## src/rtl/mem_access_arbiter_pkg.sv

```systemverilog
// Shared encodings and the alignment rule for the two-requester RAM arbiter.
package mem_arb_pkg;

    typedef enum logic [1:0] {
        ST_IDLE   = 2'd0,
        ST_ACCESS = 2'd1,
        ST_DONE   = 2'd2
    } state_e;

    localparam logic [1:0] DL_BYTE   = 2'b00;
    localparam logic [1:0] DL_HALF   = 2'b01;
    localparam logic [1:0] DL_WORD   = 2'b10;
    localparam logic [1:0] DL_DOUBLE = 2'b11;

    localparam logic OWN_CU = 1'b0;
    localparam logic OWN_LD = 1'b1;

    localparam int unsigned CNT_W = 3;

    // An access must start on a boundary of its own size.
    function automatic logic is_misaligned(input logic [1:0] dl, input logic [2:0] addr_lo);
        logic mis;
        case (dl)
            DL_HALF:   mis = addr_lo[0];
            DL_WORD:   mis = |addr_lo[1:0];
            DL_DOUBLE: mis = |addr_lo;
            default:   mis = 1'b0;
        endcase
        return mis;
    endfunction

endpackage

```

## src/rtl/mem_access_arbiter_wait_counter.sv

```systemverilog
// Down-counter that times the RAM access phase; zero marks the final access cycle.
module wait_counter
    import mem_arb_pkg::*;
#(
    parameter int unsigned WAIT_STATES = 2
) (
    input  logic clk,
    input  logic reset,
    input  logic load,
    input  logic dec,
    output logic zero
);

    logic [CNT_W-1:0] cnt_q, cnt_d;

    always_comb begin
        cnt_d = cnt_q;
        if (load) begin
            cnt_d = CNT_W'(WAIT_STATES);
        end else if (dec && (cnt_q != '0)) begin
            cnt_d = cnt_q - 1'b1;
        end
    end

    always_ff @(posedge clk or negedge reset) begin
        if (!reset) begin
            cnt_q <= '0;
        end else begin
            cnt_q <= cnt_d;
        end
    end

    assign zero = (cnt_q == '0);

endmodule

```

## src/rtl/mem_access_arbiter.sv

```systemverilog
// Round-robin arbiter sharing one RAM port between the control unit and the program loader.
module mem_access_arbiter
    import mem_arb_pkg::*;
#(
    parameter int unsigned ADDR_W      = 8,
    parameter int unsigned WAIT_STATES = 2
) (
    input  logic              clk,
    input  logic              reset,
    input  logic              cu_mov,
    input  logic              cu_rw,
    input  logic [1:0]        cu_dl,
    input  logic [ADDR_W-1:0] cu_addr,
    input  logic [31:0]       cu_wdata,
    output logic              cu_moc,
    output logic [31:0]       cu_rdata,
    input  logic              ld_req,
    input  logic              ld_rw,
    input  logic [1:0]        ld_dl,
    input  logic [ADDR_W-1:0] ld_addr,
    input  logic [31:0]       ld_wdata,
    output logic              ld_ack,
    output logic [31:0]       ld_rdata,
    output logic              ram_en,
    output logic              ram_rw,
    output logic [1:0]        ram_dl,
    output logic [ADDR_W-1:0] ram_addr,
    output logic [31:0]       ram_wdata,
    input  logic [31:0]       ram_rdata,
    output logic              err,
    output logic              owner,
    output logic              busy
);

    state_e            state_q, state_d;
    logic              last_owner_q, last_owner_d;
    logic              owner_q, owner_d;
    logic              busy_q, busy_d;
    logic              ram_en_q, ram_en_d;
    logic              cu_moc_q, cu_moc_d;
    logic              ld_ack_q, ld_ack_d;
    logic              err_q, err_d;
    logic              rw_q, rw_d;
    logic [1:0]        dl_q, dl_d;
    logic [ADDR_W-1:0] addr_q, addr_d;
    logic [31:0]       wdata_q, wdata_d;
    logic [31:0]       cu_rdata_q, cu_rdata_d;
    logic [31:0]       ld_rdata_q, ld_rdata_d;

    logic              grant_ld;
    logic              sel_rw;
    logic [1:0]        sel_dl;
    logic [ADDR_W-1:0] sel_addr;
    logic [31:0]       sel_wdata;
    logic              cnt_load, cnt_dec, cnt_zero;

    wait_counter #(.WAIT_STATES(WAIT_STATES)) u_wait (
        .clk   (clk),
        .reset (reset),
        .load  (cnt_load),
        .dec   (cnt_dec),
        .zero  (cnt_zero)
    );

    always_comb begin
        state_d      = state_q;
        last_owner_d = last_owner_q;
        owner_d      = owner_q;
        busy_d       = busy_q;
        ram_en_d     = ram_en_q;
        cu_moc_d     = cu_moc_q;
        ld_ack_d     = ld_ack_q;
        err_d        = err_q;
        rw_d         = rw_q;
        dl_d         = dl_q;
        addr_d       = addr_q;
        wdata_d      = wdata_q;
        cu_rdata_d   = cu_rdata_q;
        ld_rdata_d   = ld_rdata_q;
        cnt_load     = 1'b0;
        cnt_dec      = 1'b0;

        // Loader wins when alone, or on a tie when the CU was served last.
        grant_ld  = ld_req && (!cu_mov || (last_owner_q == OWN_CU));
        sel_rw    = grant_ld ? ld_rw    : cu_rw;
        sel_dl    = grant_ld ? ld_dl    : cu_dl;
        sel_addr  = grant_ld ? ld_addr  : cu_addr;
        sel_wdata = grant_ld ? ld_wdata : cu_wdata;

        unique case (state_q)
            ST_IDLE: begin
                if (cu_mov || ld_req) begin
                    owner_d = grant_ld ? OWN_LD : OWN_CU;
                    busy_d  = 1'b1;
                    rw_d    = sel_rw;
                    dl_d    = sel_dl;
                    addr_d  = sel_addr;
                    wdata_d = sel_wdata;
                    if (is_misaligned(sel_dl, sel_addr[2:0])) begin
                        state_d  = ST_DONE;
                        err_d    = 1'b1;
                        cu_moc_d = !grant_ld;
                        ld_ack_d = grant_ld;
                    end else begin
                        state_d  = ST_ACCESS;
                        ram_en_d = 1'b1;
                        cnt_load = 1'b1;
                    end
                end
            end
            ST_ACCESS: begin
                if (cnt_zero) begin
                    state_d  = ST_DONE;
                    ram_en_d = 1'b0;
                    cu_moc_d = (owner_q == OWN_CU);
                    ld_ack_d = (owner_q == OWN_LD);
                    if (rw_q) begin
                        if (owner_q == OWN_LD) ld_rdata_d = ram_rdata;
                        else                   cu_rdata_d = ram_rdata;
                    end
                end else begin
                    cnt_dec = 1'b1;
                end
            end
            ST_DONE: begin
                if (!((owner_q == OWN_LD) ? ld_req : cu_mov)) begin
                    state_d      = ST_IDLE;
                    last_owner_d = owner_q;
                    busy_d       = 1'b0;
                    cu_moc_d     = 1'b0;
                    ld_ack_d     = 1'b0;
                    err_d        = 1'b0;
                end
            end
            default: state_d = ST_IDLE;
        endcase
    end

    always_ff @(posedge clk or negedge reset) begin
        if (!reset) begin
            state_q      <= ST_IDLE;
            last_owner_q <= OWN_LD;
            owner_q      <= OWN_CU;
            busy_q       <= 1'b0;
            ram_en_q     <= 1'b0;
            cu_moc_q     <= 1'b0;
            ld_ack_q     <= 1'b0;
            err_q        <= 1'b0;
            rw_q         <= 1'b0;
            dl_q         <= '0;
            addr_q       <= '0;
            wdata_q      <= '0;
            cu_rdata_q   <= '0;
            ld_rdata_q   <= '0;
        end else begin
            state_q      <= state_d;
            last_owner_q <= last_owner_d;
            owner_q      <= owner_d;
            busy_q       <= busy_d;
            ram_en_q     <= ram_en_d;
            cu_moc_q     <= cu_moc_d;
            ld_ack_q     <= ld_ack_d;
            err_q        <= err_d;
            rw_q         <= rw_d;
            dl_q         <= dl_d;
            addr_q       <= addr_d;
            wdata_q      <= wdata_d;
            cu_rdata_q   <= cu_rdata_d;
            ld_rdata_q   <= ld_rdata_d;
        end
    end

    assign cu_moc    = cu_moc_q;
    assign cu_rdata  = cu_rdata_q;
    assign ld_ack    = ld_ack_q;
    assign ld_rdata  = ld_rdata_q;
    assign ram_en    = ram_en_q;
    assign ram_rw    = rw_q;
    assign ram_dl    = dl_q;
    assign ram_addr  = addr_q;
    assign ram_wdata = wdata_q;
    assign err       = err_q;
    assign owner     = owner_q;
    assign busy      = busy_q;

endmodule

```

## config.mk

```make
export PLATFORM = asap7
export DESIGN_NAME = mem_access_arbiter
export DESIGN_NICKNAME = d
export VERILOG_FILES = /design/src/rtl/mem_access_arbiter_pkg.sv /design/src/rtl/mem_access_arbiter_wait_counter.sv /design/src/rtl/mem_access_arbiter.sv
export SDC_FILE = /design/constraint.sdc
export NUM_CORES = 1
export LEC_CHECK = 0
export ABC_AREA = 1
export CORE_AREA = 1 1 14.2 14.4
export CORNER = TC
export CTS_BUF_LIST = BUFx8_ASAP7_75t_R
export DETAILED_ROUTE_END_ITERATION = 7
export DIE_AREA = 0 0 15.2 15.4
export DONT_BUFFER_PORTS = 1
export PLACE_DENSITY = 0.66
export SYNTH_ARGS = -nofsm -noshare
export SYNTH_HDL_FRONTEND = slang
export SYNTH_SLANG_ARGS = --single-unit
```

## constraint.sdc

```tcl
# times in ps, capacitances in fF
create_clock -name clk -period 590 [get_ports clk]
set_input_delay 59 -clock clk [delete_from_list [all_inputs] [get_ports clk]]
set_output_delay 59 -clock clk [all_outputs]
set_load 2 [all_outputs]
```

# Word-level counts from Yosys, hierarchy flattened
# Index checks and enable logic that the tools add are counted.
dict set report totals {
  ff_bits 119
  wordCells 92
}
dict set report op_classes {
  eq_ne 10
  mux 39
  n_reduce_logical 24
  n_addsub 1
  bitwise 3
}
# cell count
set ops {}
lappend ops {{two-way mux 32 bit} 1}
lappend ops {{two-way mux 1 bit} 23}
lappend ops {{AND reduction 4 bit} 4}
lappend ops {{two-way mux 2 bit} 5}
lappend ops {{inequality test 2 bit, second input constant} 5}
lappend ops {{one-hot mux 1 bit (3 select lines)} 3}
lappend ops {{two-way mux 8 bit} 1}
lappend ops {{equality test 2 bit, second input constant} 3}
lappend ops {{two-way mux 3 bit} 2}
lappend ops {{one-hot mux 1 bit (2 select lines)} 3}
lappend ops {{one-hot mux 2 bit (3 select lines)} 1}
lappend ops {{AND reduction 3 bit} 2}
lappend ops {{nonzero test 2 bit} 3}
lappend ops {{nonzero test 3 bit} 2}
lappend ops {{AND reduction 5 bit} 1}
lappend ops {{equality test 2 x 1 -> 1 bit, second input constant} 2}
lappend ops {{AND reduction 2 bit} 2}
lappend ops {{zero test 3 bit} 1}
lappend ops {{inverter 1 bit} 3}
lappend ops {{OR reduction 3 bit} 1}
lappend ops {{subtractor 3 x 1 -> 3 bit, second input constant} 1}
lappend ops {{logical AND 1 bit} 2}
lappend ops {{zero test 1 bit} 2}
lappend ops {{zero test 2 bit} 1}
lappend ops {{2 further kinds} 3}

# Longest topological paths before layout
# Gate-level depths: netlist of the first run.
dict set report depth {
  depth_word 12
  mapped_depth 10
}

# Cells and area by module
# Synthesis of the first run repeated with hierarchy kept, for this count alone.
dict set report hier_totals {
  hier_cells 632
  hier_area_um2 85.716
}
# module area_each_um2 cells_each seq_area_each_um2 n_inst
set by_module_without_submodules {}
lappend by_module_without_submodules {mem_access_arbiter 83.077 613 43.973 1}
lappend by_module_without_submodules {wait_counter 2.639 19 1.137 1}

# Worst setup path after synthesis of the first run
# OpenSTA, ideal clock, no wires.
dict set report synth_timing {
  path_kind {register to register}
  startpoint {register state_q[1]}
  endpoint {register rw_q (netlist: ram_rw)}
  path_slack_ps 321.4
  t_arrival_ps 249.7
  setup_time_ps 18.9
  stages_incl_launch_ff 9
  synth_period_minus_slack_ps 268.6
  path_cell_list {DFFASRHQNx1 AND2x4 INVx2 NOR2x1 INVx2 BUFx2 AO21x1 AO21x1 OA21x2}
}
dict set report synth_via {
  elab_chain_cells 2
}
# item line
set synth_lines {}
lappend synth_lines {{start, declared} mem_access_arbiter.sv:35} ;# state_e state_q, state_d;
lappend synth_lines {{start signal, assigned} mem_access_arbiter.sv:156} ;# state_q <= state_d;
lappend synth_lines {{zero test 2 bit} mem_access_arbiter.sv:90} ;# unique case (state_q)
lappend synth_lines {{AND reduction 2 bit (no source line)} n/a}
lappend synth_lines {{end signal, assigned} mem_access_arbiter.sv:164} ;# rw_q <= rw_d;
lappend synth_lines {{end, declared} mem_access_arbiter.sv:43} ;# logic rw_q, rw_d;
# Every way passes these cells.
# A chain may end at the register's enable or synchronous reset.

# Final worst setup path of the first run
dict set report layout_timing {
  startpoint {register last_owner_q}
  endpoint {register u_wait.cnt_q[0]}
}
dict set report layout_via {
  elab_chain_cells 12
}
# item line
set layout_lines {}
lappend layout_lines {{start, declared} mem_access_arbiter.sv:36} ;# logic last_owner_q, last_owner_d;
lappend layout_lines {{start signal, assigned} mem_access_arbiter.sv:157} ;# last_owner_q <= last_owner_d;
lappend layout_lines {{inverter 1 bit (*)} mem_access_arbiter.sv:84} ;# grant_ld = ld_req && (!cu_mov || (last_owner_q == OWN_CU));
lappend layout_lines {{logical OR 1 bit (*)} mem_access_arbiter.sv:84}
lappend layout_lines {{logical AND 1 bit (*)} mem_access_arbiter.sv:84}
lappend layout_lines {{two-way mux 2 bit or two-way mux 8 bit (tied branches)} {mem_access_arbiter.sv:86, mem_access_arbiter.sv:87}}
lappend layout_lines {{equality test 2 bit, or another cell as far along} mem_access_arbiter_pkg.sv:23} ;# case (dl)
lappend layout_lines {{one-hot mux 1 bit (3 select lines) (*)} mem_access_arbiter_pkg.sv:23}
lappend layout_lines {{two-way mux 1 bit (*)} mem_access_arbiter.sv:92} ;# if (cu_mov || ld_req) begin
lappend layout_lines {{two-way mux 1 bit (*)} mem_access_arbiter.sv:90}
lappend layout_lines {{two-way mux 1 bit (*)} mem_access_arbiter.sv:99} ;# if (is_misaligned(sel_dl, sel_addr[2:0])) begin
lappend layout_lines {{two-way mux 1 bit (*)} mem_access_arbiter.sv:92}
lappend layout_lines {{two-way mux 1 bit (*)} mem_access_arbiter.sv:90}
lappend layout_lines {{two-way mux 3 bit or nonzero test 2 bit (tied branches)} n/a}
lappend layout_lines {{end signal, assigned} mem_access_arbiter_wait_counter.sv:29} ;# cnt_q <= cnt_d;
lappend layout_lines {{end, declared} mem_access_arbiter_wait_counter.sv:14} ;# logic [CNT_W-1:0] cnt_q, cnt_d;
# Every way passes the cells marked *; elsewhere a longest branch is shown, timed or not. The select of a mux whose other input is x is not followed.

==> metrics.log, run 1 <==
INFO  metric count_of_endpoints_failing_setup_in_the_final_report = 0
INFO  metric core_region_area = 173.6 µm²
INFO  metric post_synth_num_cell_types = 24
INFO  metric cts_tree = done
INFO  metric synthesis.instances = 630
INFO  metric postCtsSetupBuffers = 0
INFO  metric slew_viol_final = 0
INFO  metric cpPeakStageDelay = 74 ps
INFO  metric seqCellArea = 45.11 µm²
INFO  metric power.ir.vdd_worst = 3026 µV
INFO  metric worst_pin_slew = 261.4 ps
INFO  metric clk_pin_slew_worst_paths = 15 ps
INFO  metric finalCritPeriodShare = 61.88%
INFO  metric num_antenna_cells = 0
INFO  metric die_area = 234.1 µm²
INFO  metric final_layout_size_suffix_gt1_share = 16.39%
INFO  metric r2r_end = u_wait.cnt_q[0]$_DFFE_PN0P_
INFO  metric grt_pass1_vias = 5,510
INFO  metric path_common_cell = NAND2x1_ASAP7_75t_R
INFO  metric proportion_of_register_bits_with_asynchronous_set_or_reset_after_synthesis = 100.0%
INFO  metric post_route_ant_nets = 0
INFO  metric wl_per_cell = 2.001 µm
INFO  metric syn_avg_cell_area = 0.1359 µm²
INFO  metric cellPowerDensity = 11,740 mW/mm²
INFO  metric critical_path.startpoint_type = flop
INFO  metric max_capacitance_violation_count = 0
INFO  metric clockRootBuffer = BUFx8_ASAP7_75t_R
INFO  metric critical_path.reg2reg.startpoint = last_owner_q$_DFFE_PN1P_
INFO  metric synth_area = 85.63 µm²
INFO  metric grt_start_max_net_pins = 120
INFO  metric crit_arrival = 408 ps
INFO  metric synth_area_leaders = DFFASRHQNx1_ASAP7_75t_R 53%, AO21x1_ASAP7_75t_R 16%, NOR2x1_ASAP7_75t_R 8.5%
INFO  metric areaGrowthSynthToFinish = 15.51%
INFO  metric crit_path_cell_trace = INVx1 -> AOI21x1 -> BUFx3 -> NAND2x1 -> NAND2x1 -> NAND2x1 -> NAND2x1 -> AO21x2 -> AND2x4
INFO  metric run_status = finished, final reports clean
INFO  metric first_pass_iters = 2
INFO  metric worst_slew_margin_rel = 18.31%
INFO  metric fin_worst_skew = 4.065 ps
INFO  metric path_max_fanout = 25
INFO  metric fmaxAchievable = 2.739 GHz
INFO  metric reg2reg_slack = 225 ps
INFO  metric routed_wirelength = 1.783 mm
INFO  metric via_per_inst = 6.487
INFO  metric setup_total_negative_slack = 0 ps
INFO  metric static_leakage = 0.06021 µW
INFO  metric holdWs = 3.225 ps
INFO  metric i_o_pin_total = 235
INFO  metric cts-buffers-inserted = 17
INFO  metric dp_hpwl = 1.307 mm
INFO  metric clock_tree.htree_level_count = 4
INFO  metric std_cell_rows = 49
INFO  metric cp-end-kind = flop
INFO  metric buffer_ports.inserted = 0
INFO  metric reg2regPathDepth = 9
INFO  metric synth.most_common_cell = AO21x1_ASAP7_75t_R
INFO  metric netlist_top_cells_count = 152 x AO21x1_ASAP7_75t_R, 133 x INVx1_ASAP7_75t_R, 119 x DFFASRHQNx1_ASAP7_75t_R, 83 x NOR2x1_ASAP7_75t_R, 39 x OA21x2_ASAP7_75t_R
INFO  metric max-clock-path-buffers = 2
INFO  metric drt_iter0_drc = 191
INFO  metric fp.dieW = 15.20 µm
INFO  metric groute.usage.overall = 9.211%
INFO  metric endpoint = u_wait.cnt_q[0]$_DFFE_PN0P_
INFO  metric overall_power_after_layout = 1162 µW
INFO  metric grt_setup_unrepaired = false
INFO  metric grt_pass1_wl = 2.770 mm
INFO  metric synth_top_area_share = 52.68%
INFO  metric grt_remaining_overflow = 0
INFO  metric post_cts_hold_buffer_count = 24
INFO  metric holdCritPathClass = primary input to flop
INFO  metric yosysSeqAreaShare = 52.68%
INFO  metric report.final.hold_viol_count = 0
INFO  metric synthDominantAreaCellType = DFFASRHQNx1_ASAP7_75t_R
INFO  metric fillerInstances = 889
INFO  metric post-route-drc-count = 0
INFO  metric clock_sinks = 119
INFO  metric crit_start = last_owner_q$_DFFE_PN1P_
INFO  metric period_needed = 365.1 ps
INFO  metric cpMaxStageDelayCell = AOI21x1_ASAP7_75t_R
INFO  metric ys_seq_elements = 119
INFO  metric timing_worst_setup_path_type = flop to flop
INFO  metric clkLatencyLatePin = 62 ps
INFO  metric final_net_count = 902
INFO  metric footprint_of_the_multi_input_gates = 31.73 µm²
INFO  metric routed-via-count = 5,780
INFO  metric synthFlopType = DFFASRHQNx1_ASAP7_75t_R
INFO  metric place_congestion = 0.5711
INFO  metric start_util = 49.32%
INFO  metric chip_height = 15.40 µm
INFO  metric worstPathRequired = 633 ps
INFO  metric synthesis.yosys.warnings = 1
-- layout by cell type, fill, tap and decap left out --
cell	netlist	final
BUFx2_ASAP7_75t_R	23	39
INVx4_ASAP7_75t_R	0	1
NOR2x2_ASAP7_75t_R	2	2
TIEHIx1_ASAP7_75t_R	1	119
AND3x1_ASAP7_75t_R	2	2
AND2x2_ASAP7_75t_R	3	3
DFFASRHQNx1_ASAP7_75t_R	119	119
BUFx6f_ASAP7_75t_R	1	1
NAND2x1_ASAP7_75t_R	32	32
AO21x1_ASAP7_75t_R	152	152
AND2x4_ASAP7_75t_R	3	3
AO22x1_ASAP7_75t_R	1	1
INVx6_ASAP7_75t_R	0	2
NAND3x1_ASAP7_75t_R	3	3
NOR2x1_ASAP7_75t_R	83	83
BUFx3_ASAP7_75t_R	2	4
INVx1_ASAP7_75t_R	133	135
NOR3x1_ASAP7_75t_R	2	2
OA22x2_ASAP7_75t_R	1	1
OA21x2_ASAP7_75t_R	39	39
OAI21x1_ASAP7_75t_R	9	9
AOI21x1_ASAP7_75t_R	6	6
INVx5_ASAP7_75t_R	0	2
AO21x2_ASAP7_75t_R	1	1
BUFx8_ASAP7_75t_R	0	21
NAND2x2_ASAP7_75t_R	2	2
INVx2_ASAP7_75t_R	4	6
INVx3_ASAP7_75t_R	0	3
-- cell type report --
type / count / area share [%]
inverters: 137 / 6.117
multi-input cells: 341 / 32.08
clock inverters: 12 / 0.9581
well taps: 98 / 2.889
repair buffers: 45 / 3.552
tie cells: 119 / 5.262
clock buffers: 20 / 3.538
flip-flops and latches: 119 / 45.61
-- sequential cells by signal, indices dropped and copies added, names as in the netlist, 2 cells and up --
register,cells
cu_rdata,32
ld_rdata,32
ram_wdata,32
ram_addr,8
u_wait.cnt_q,3
ram_dl,2
state_q,2
-- cells by family (layout without fill, tap and decap cells) --
family	count (synthesis)	in the layout	share of synthesized area (%)
simple gates	132	132	14.39
compound gates	209	209	22.66
flops	119	119	52.68
buf+inv	169	214	10.22
other cells	1	119	0.05108
-- how the worst min path moves through the flow --
| stage | startpoint | to | slack [ps] | depth (start not counted) |
|---|---|---|---|---|
| detailed placement | reset | ram_wdata[1]$_DFFE_PN0P_ | 40 | 0 |
| global route | ram_rdata[4] | cu_rdata[4]$_DFFE_PN0P_ | 0.2 | 1 |
| CTS | ram_rdata[30] | ld_rdata[30]$_DFFE_PN0P_ | 0.01 | 1 |
| finish | ram_rdata[4] | cu_rdata[4]$_DFFE_PN0P_ | 3 | 1 |
| floorplan | reset | last_owner_q$_DFFE_PN1P_ | 32 | 0 |
| global placement | reset | ram_wdata[1]$_DFFE_PN0P_ | 40 | 0 |
-- metal layers --
metal | vias up | wire length (µm) | track usage (%)
M4 | 164 | 236 | 4.394
M2 | 3025 | 598 | 19.86
M6 | 0 | 0 | 0
M1 | 2130 | - | -
M3 | 461 | 803 | 16.69
M5 | 0 | 145 | 5.065
M7 | - | 0 | 0
-- stage by stage --
step,std cells,cell area (µm²),utilization (%),setup slack [ps]
6_report,891,98.91,56.97,224.9
2_1_floorplan,748,90.79,-,321.5
5_1_grt,891,98.91,56.97,204.9
3_5_place_dp,819,91.45,52.67,226.3
4_1_cts,875,97.74,56.30,221.8
3_3_place_gp,819,91.45,52.67,235.1
-- report_power, final --
part / total (µW) / switching, µW / leakage, µW / internal, µW
clock network: 218 / 95.9 / 0.00582 / 123
registers: 454 / 64.5 / 0.0202 / 389
logic: 489 / 282 / 0.0342 / 207
total: 1160 / 442 / 0.0602 / 719
-- critical path: cells and delay by family (launching register included) --
family          cells  cell delay (ps)
compound gates      2              108
simple gates        5               89
flops               1               63
buf+inv             2               83
(Power assumes the default switching activity.)
==> run 2, diff against run 1 <==
==> constraint.sdc (replaced) <==
# times in ps, capacitances in fF
create_clock -name clk -period 360 [get_ports clk]
set_input_delay 36 -clock clk [delete_from_list [all_inputs] [get_ports clk]]
set_output_delay 36 -clock clk [all_outputs]
set_load 2 [all_outputs]
==> metrics.log, run 2 (synthesis results as in run 1) <==
INFO  metric run_status = complete, but fails checks
INFO  metric failed_checks = negative hold slack, max-slew violations
INFO  metric holdCritPathClass = primary input to asynchronous set/reset pin
INFO  metric grt_pass1_wl = 3.020 mm
INFO  metric clock_tree.htree_level_count = 4
INFO  metric count_of_endpoints_failing_setup_in_the_final_report = 0
INFO  metric period_needed = 347.5 ps
INFO  metric wl_m4 = 225 µm
INFO  metric start_util = 49.32%
INFO  metric cts_tree = done
INFO  metric std_cell_rows = 49
INFO  metric clock_sinks = 119
INFO  metric grt_start_max_net_pins = 120
INFO  metric crit_arrival = 403 ps
INFO  metric via_per_inst = 6.281
INFO  metric mostFrequentLayoutCells = 152 x AO21x1_ASAP7_75t_R, 141 x BUFx2_ASAP7_75t_R, 133 x INVx1_ASAP7_75t_R, 119 x DFFASRHQNx1_ASAP7_75t_R, 119 x TIEHIx1_ASAP7_75t_R
INFO  metric path_max_fanout = 64
INFO  metric post-route-drc-count = 0
INFO  metric fin_worst_skew = 3.782 ps
INFO  metric crit_start = state_q[0]$_DFFE_PN0P_
INFO  metric routed-via-count = 6,243
INFO  metric setup_total_negative_slack = 0 ps
INFO  metric reg2reg_slack = 13 ps
INFO  metric cts-buffers-inserted = 17
INFO  metric critical_path.startpoint_type = flop
INFO  metric post_route_ant_nets = 0
INFO  metric grt_setup_unrepaired = false
INFO  metric holdWs = -0.5741 ps
INFO  metric cp-end-kind = flop
INFO  metric finalCritPeriodShare = 96.52%
INFO  metric num_antenna_cells = 0
INFO  metric worst_slew_margin_rel = -18.26%
INFO  metric clk_pin_slew_worst_paths = 16 ps
INFO  metric grt_remaining_overflow = 0
INFO  metric groute.usage.overall = 9.883%
INFO  metric first_pass_iters = 3
INFO  metric post_cts_hold_buffer_count = 141
INFO  metric clockRootBuffer = BUFx8_ASAP7_75t_R
INFO  metric areaGrowthSynthToFinish = 24.74%
INFO  metric final_net_count = 1,006
INFO  metric drt-m2-wl = 632 µm
INFO  metric layout_commonest_cell = AO21x1_ASAP7_75t_R
INFO  metric fin_util = 61.53%
INFO  metric clkLatencyLatePin = 61 ps
INFO  metric wl_per_cell = 1.919 µm
INFO  metric reg2regPathDepth = 8
INFO  metric static_leakage = 0.06797 µW
INFO  metric fp.dieW = 15.20 µm
INFO  metric die_area = 234.1 µm²
INFO  metric routed.top_layer = M5
INFO  metric max-clock-path-buffers = 2
INFO  metric r2r_end = ld_rdata[30]$_DFFE_PN0P_
INFO  metric final_layout_size_suffix_gt1_share = 26.23%
INFO  metric timing_worst_setup_path_type = flop to flop
INFO  metric routed_wirelength = 1.907 mm
INFO  metric chip_height = 15.40 µm
INFO  metric route.m3.wl = 917 µm
INFO  metric dp_hpwl = 1.311 mm
INFO  metric core_region_area = 173.6 µm²
INFO  metric buffer_ports.inserted = 0
INFO  metric slew_viol_final = 58
INFO  metric endpoint = ld_rdata[30]$_DFFE_PN0P_
INFO  metric worst_pin_slew = 378.4 ps
INFO  metric max_capacitance_violation_count = 0
INFO  metric report.final.hold_viol_count = 1
INFO  metric postCtsSetupBuffers = 0
INFO  metric fmaxAchievable = 2.878 GHz
INFO  metric critical_path.reg2reg.startpoint = state_q[0]$_DFFE_PN0P_
INFO  metric power.ir.vdd_worst = 5332 µV
INFO  metric i_o_pin_total = 235
INFO  metric place_congestion = 0.5660
INFO  metric drt_iter0_drc = 221
INFO  metric cellPowerDensity = 18,410 mW/mm²
INFO  metric worstPathRequired = 415 ps
INFO  metric grt_pass1_vias = 6,214
-- run 2: cell types whose count changed in the layout (fill, tap and decap cells not counted) --
cell                      previous run  this run
CKINVDCx5p33_ASAP7_75t_R             0         2
INVx1_ASAP7_75t_R                  135       133
INVx5_ASAP7_75t_R                    2         3
INVx3_ASAP7_75t_R                    3         4
BUFx2_ASAP7_75t_R                   39       141
INVx6_ASAP7_75t_R                    2         1
BUFx6f_ASAP7_75t_R                   1         3
BUFx8_ASAP7_75t_R                   21        18
INVx4_ASAP7_75t_R                    1         2
-- run 2: where the power goes --
part	total [µW]	internal, µW	switching [µW]
clock	348	179	169
combinational	873	391	482
sequential	746	638	107
total	1970	1210	759
-- run 2: cell type report --
type,count,area (µm²)
clock buffer,17,2.974
inverter,137,6.051
multi-input combinational,341,31.73
timing repair buffer,149,11.24
clock inverter,14,1.648
fill,917,66.79
tap,98,2.858
tie,119,5.205
sequential,119,45.11
-- run 2: metal layers --
| layer | up-vias | track usage [%] |
|---|---|---|
| M5 | 0 | 4.344 |
| M4 | 155 | 4.445 |
| M6 | 0 | 0 |
| M1 | 2337 | - |
| M2 | 3321 | 20.43 |
| M7 | - | 0 |
| M3 | 430 | 19.61 |
-- run 2: worst max-delay path, cell delays in order (launching register included) --
cell	delay (ps)
DFFASRHQNx1_ASAP7_75t_R	73
INVx1_ASAP7_75t_R	25
NAND2x1_ASAP7_75t_R	28
NOR2x1_ASAP7_75t_R	21
AND3x1_ASAP7_75t_R	32
BUFx6f_ASAP7_75t_R	37
NOR2x1_ASAP7_75t_R	30
AO21x1_ASAP7_75t_R	28
BUFx2_ASAP7_75t_R	21
-- run 2: how the worst min path moves through the flow --
stage                   from                        to  slack [ps]
finish                 reset  ram_wdata[1]$_DFFE_PN0P_        -0.6
detailed placement     reset  ram_wdata[1]$_DFFE_PN0P_          17
CTS                 cu_dl[1]     ram_dl[1]$_DFFE_PN0P_           2
global placement       reset  ram_wdata[1]$_DFFE_PN0P_          17
global route        cu_dl[1]     ram_dl[1]$_DFFE_PN0P_           2
floorplan              reset  last_owner_q$_DFFE_PN1P_           9
-- run 2: metrics by stage --
stage / instance area (µm²) / hold WS, ps / power (µW) / worst slack (ps) / instances
2_1_floorplan: 90.79 / 9.332 / 1464 / 91.45 / 748
3_3_place_gp: 91.74 / 17.10 / 1531 / 57.46 / 821
3_5_place_dp: 91.74 / 16.92 / 1541 / 52.84 / 821
4_1_cts: 106.7 / 1.783 / 1971 / 42.99 / 993
5_1_grt: 106.8 / 2.263 / 2038 / 23.07 / 994
6_report: 106.8 / -0.5741 / 1967 / 12.53 / 994
==> run 3, diff against run 2 <==
--- a/config.mk
+++ b/config.mk
@@ -5,12 +5,11 @@
 export SDC_FILE = /design/constraint.sdc
 export NUM_CORES = 1
 export LEC_CHECK = 0
-export ABC_AREA = 1
-export CORE_AREA = 1 1 14.2 14.4
+export CORE_AREA = 1 1 14.3 14.5
 export CORNER = TC
 export CTS_BUF_LIST = BUFx8_ASAP7_75t_R
 export DETAILED_ROUTE_END_ITERATION = 7
-export DIE_AREA = 0 0 15.2 15.4
+export DIE_AREA = 0 0 15.3 15.5
 export DONT_BUFFER_PORTS = 1
 export PLACE_DENSITY = 0.66
 export SYNTH_ARGS = -nofsm -noshare
==> metrics.log, run 3 <==
INFO  metric path_max_fanout = 43
INFO  metric first_pass_iters = 4
INFO  metric slew_viol_final = 0
INFO  metric num_antenna_cells = 0
INFO  metric static_leakage = 0.07224 µW
INFO  metric synth_xor_area_share = 0.1844%
INFO  metric grt_pass1_vias = 6,196
INFO  metric grt_start_max_net_pins = 120
INFO  metric chip_height = 15.50 µm
INFO  metric wl_per_cell = 1.845 µm
INFO  metric core_region_area = 175.0 µm²
INFO  metric cp-end-kind = flop
INFO  metric netlist_top_cells_count = 160 x INVx1_ASAP7_75t_R, 119 x DFFASRHQNx1_ASAP7_75t_R, 72 x AO21x1_ASAP7_75t_R, 65 x NOR2x1_ASAP7_75t_R, 56 x NAND2x1_ASAP7_75t_R
INFO  metric total_number_of_cells_along_the_worst_setup_path = 4
INFO  metric count_of_endpoints_failing_setup_in_the_final_report = 0
INFO  metric max-clock-path-buffers = 2
INFO  metric place_congestion = 0.5558
INFO  metric cpMaxStageDelayCell = OA211x2_ASAP7_75t_R
INFO  metric synthFlopType = DFFASRHQNx1_ASAP7_75t_R
INFO  metric wl_m4 = 282 µm
INFO  metric worstPathRequired = 400 ps
INFO  metric worst_slew_margin_rel = 25.81%
INFO  metric std_cell_rows = 49
INFO  metric grt_setup_unrepaired = false
INFO  metric reg2reg_slack = 25 ps
INFO  metric proportion_of_register_bits_with_asynchronous_set_or_reset_after_synthesis = 100.0%
INFO  metric fillerInstances = 882
INFO  metric post_synth_num_cell_types = 27
INFO  metric synthesis.instances = 637
INFO  metric endpoint = ram_wdata[12]$_DFFE_PN0P_
INFO  metric groute.usage.overall = 9.809%
INFO  metric fin_util = 63.17%
INFO  metric cts-buffers-inserted = 17
INFO  metric crit_path_cell_trace = OA211x2 -> OA211x2 -> BUFx2 -> AOI21x1
INFO  metric fp.dieW = 15.30 µm
INFO  metric mostFrequentLayoutCells = 184 x BUFx2_ASAP7_75t_R, 162 x INVx1_ASAP7_75t_R, 119 x DFFASRHQNx1_ASAP7_75t_R, 119 x TIEHIx1_ASAP7_75t_R, 70 x AO21x1_ASAP7_75t_R
INFO  metric timing.critical_path.max_delay_family = compound AO/OA/AOI/OAI gates
INFO  metric crit_arrival = 375 ps
INFO  metric clock_sinks = 119
INFO  metric i_o_pin_total = 235
INFO  metric layout_commonest_cell = BUFx2_ASAP7_75t_R
INFO  metric dp_hpwl = 1.307 mm
INFO  metric synth_area = 86.97 µm²
INFO  metric post-route-drc-count = 0
INFO  metric internal_power = 1284 µW
INFO  metric main_combinational_cell_family_by_area_after_synthesis = compound AO/OA/AOI/OAI gates
INFO  metric compound_gate_portion_of_the_synthesized_area = 22.26%
INFO  metric report.final.hold_viol_count = 0
INFO  metric final_net_count = 1,052
INFO  metric synth_top_area_share = 51.87%
INFO  metric drt-m2-wl = 634 µm
INFO  metric final_layout_size_suffix_gt1_share = 31.28%
INFO  metric path_common_cell = OA211x2_ASAP7_75t_R
INFO  metric cts_tree = done
INFO  metric start_util = 49.69%
INFO  metric crit_start = state_q[0]$_DFFE_PN0P_
INFO  metric pwr-share-clk = 16.9%
INFO  metric route.m3.wl = 887 µm
INFO  metric postCtsSetupBuffers = 0
INFO  metric hold_path_depth = 3
INFO  metric post_route_ant_nets = 0
INFO  metric cpPeakStageDelay = 98 ps
INFO  metric areaGrowthSynthToFinish = 27.12%
INFO  metric grt_pass1_wl = 3.001 mm
INFO  metric fmaxAchievable = 2.988 GHz
INFO  metric synthAdderAreaFrac = 0%
INFO  metric critical_path.startpoint_type = flop
INFO  metric switching_share = 38.35%
INFO  metric post_synth_and_or_nand_nor_area_fraction = 13.68%
INFO  metric yosysSeqAreaShare = 51.87%
INFO  metric timing_worst_setup_path_type = flop to flop
INFO  metric clock_tree.htree_level_count = 4
INFO  metric setup_total_negative_slack = 0 ps
INFO  metric ys_seq_elements = 119
INFO  metric worst_pin_slew = 237.4 ps
INFO  metric cellPowerDensity = 18,840 mW/mm²
INFO  metric timing.critical_path.buf_inv = 1
INFO  metric synth.most_common_cell = INVx1_ASAP7_75t_R
INFO  metric clkLatencyLatePin = 61 ps
INFO  metric routed_wirelength = 1.921 mm
INFO  metric reg2regPathDepth = 4
INFO  metric pwr-share-comb = 42.6%
INFO  metric fin_worst_skew = 3.296 ps
INFO  metric run_status = finished, final reports clean
INFO  metric max_capacitance_violation_count = 0
INFO  metric critical_path.reg2reg.startpoint = state_q[0]$_DFFE_PN0P_
INFO  metric period_needed = 334.6 ps
INFO  metric syn_avg_cell_area = 0.1365 µm²
INFO  metric synthDominantAreaCellType = DFFASRHQNx1_ASAP7_75t_R
INFO  metric clk_pin_slew_worst_paths = 16 ps
INFO  metric synthesis.yosys.warnings = 1
INFO  metric die_area = 237.2 µm²
INFO  metric buffer_ports.inserted = 0
INFO  metric drt_iter0_drc = 200
INFO  metric clockRootBuffer = BUFx8_ASAP7_75t_R
INFO  metric holdCritPathClass = primary input to flop
INFO  metric finalCritPeriodShare = 92.96%
INFO  metric synth_area_leaders = DFFASRHQNx1_ASAP7_75t_R 52%, INVx1_ASAP7_75t_R 8.0%, AO21x1_ASAP7_75t_R 7.2%
INFO  metric r2r_end = ram_wdata[12]$_DFFE_PN0P_
INFO  metric routed-via-count = 6,510
INFO  metric seq_power_share = 40.5%
INFO  metric grt_remaining_overflow = 0
INFO  metric netSwitchingPower = 798.9 µW
INFO  metric power.ir.vdd_worst = 5312 µV
INFO  metric via_per_inst = 6.254
## run 3: kinds of logic after synthesis
logic type,Yosys count
buf+inv,198
compound gates,184
simple gates,134
flops,119
xor+xnor,1
other cells,1
## run 3: layout make-up
type	instances	area (µm²)	area share, %
sequential	119	45.11	40.80
multi-input combinational	319	31.45	28.45
timing repair buffer	192	14.49	13.11
inverter	162	7.130	6.449
tie	119	5.205	4.708
clock buffer	19	3.324	3.007
tap	98	2.858	2.585
clock inverter	13	0.9914	0.8967
## run 3: per-stage QoR
step | setup slack, ps | instance area [µm²] | power, µW | cells | hold slack, ps
floorplan | 85.48 | 92.13 | 1523 | 755 | 9.332
global placement | 56.26 | 92.66 | 1586 | 824 | 17.34
detailed placement | 52.77 | 92.66 | 1599 | 824 | 16.97
CTS | 37.27 | 109.7 | 2080 | 1029 | -4.639
global route | 17.31 | 110.6 | 2161 | 1041 | 1.238
finish | 25.35 | 110.6 | 2083 | 1041 | 3.900
## run 3: worst min-delay path by stage
stage | start | endpoint | slack, ps
after floorplan | reset | last_owner_q$_DFFE_PN1P_ | 9
after global placement | reset | ld_rdata[25]$_DFFE_PN0P_ | 17
after detailed placement | reset | ld_rdata[25]$_DFFE_PN0P_ | 17
after CTS | ld_wdata[0] | ram_wdata[0]$_DFFE_PN0P_ | -5
after global routing | ld_req | owner$_DFFE_PN0P_ | 1
final | ld_req | owner$_DFFE_PN0P_ | 4
## run 3: power groups by stage
stage,logic (µW),clock network (µW),registers (µW)
after floorplan,699,0,823
after global placement,740,0,846
after CTS,881,357,843
after detailed placement,750,0,849
after global routing,933,371,857
final,888,352,843
## run 3: routing by layer
layer  track usage, %  vias up  part of all wire, %
M1                  -     2439                    -
M2              20.44     3433                   33
M3              18.22      518                   46
M4              5.862      120                   15
M5              4.325        0                  6.0
M6                  0        0                    0
M7                  0        -                    0
## run 3: timing repair
action                                  4_1_cts  5_1_grt
hold endpoints to repair                    227        9
hold buffers                                173       12
endpoints found under the setup margin        0        0
## run 3: tightest hold or removal path, stage by stage
cell and delay, ps:
INVx2_ASAP7_75t_R 6, AO21x2_ASAP7_75t_R 24, OAI22x1_ASAP7_75t_R 12
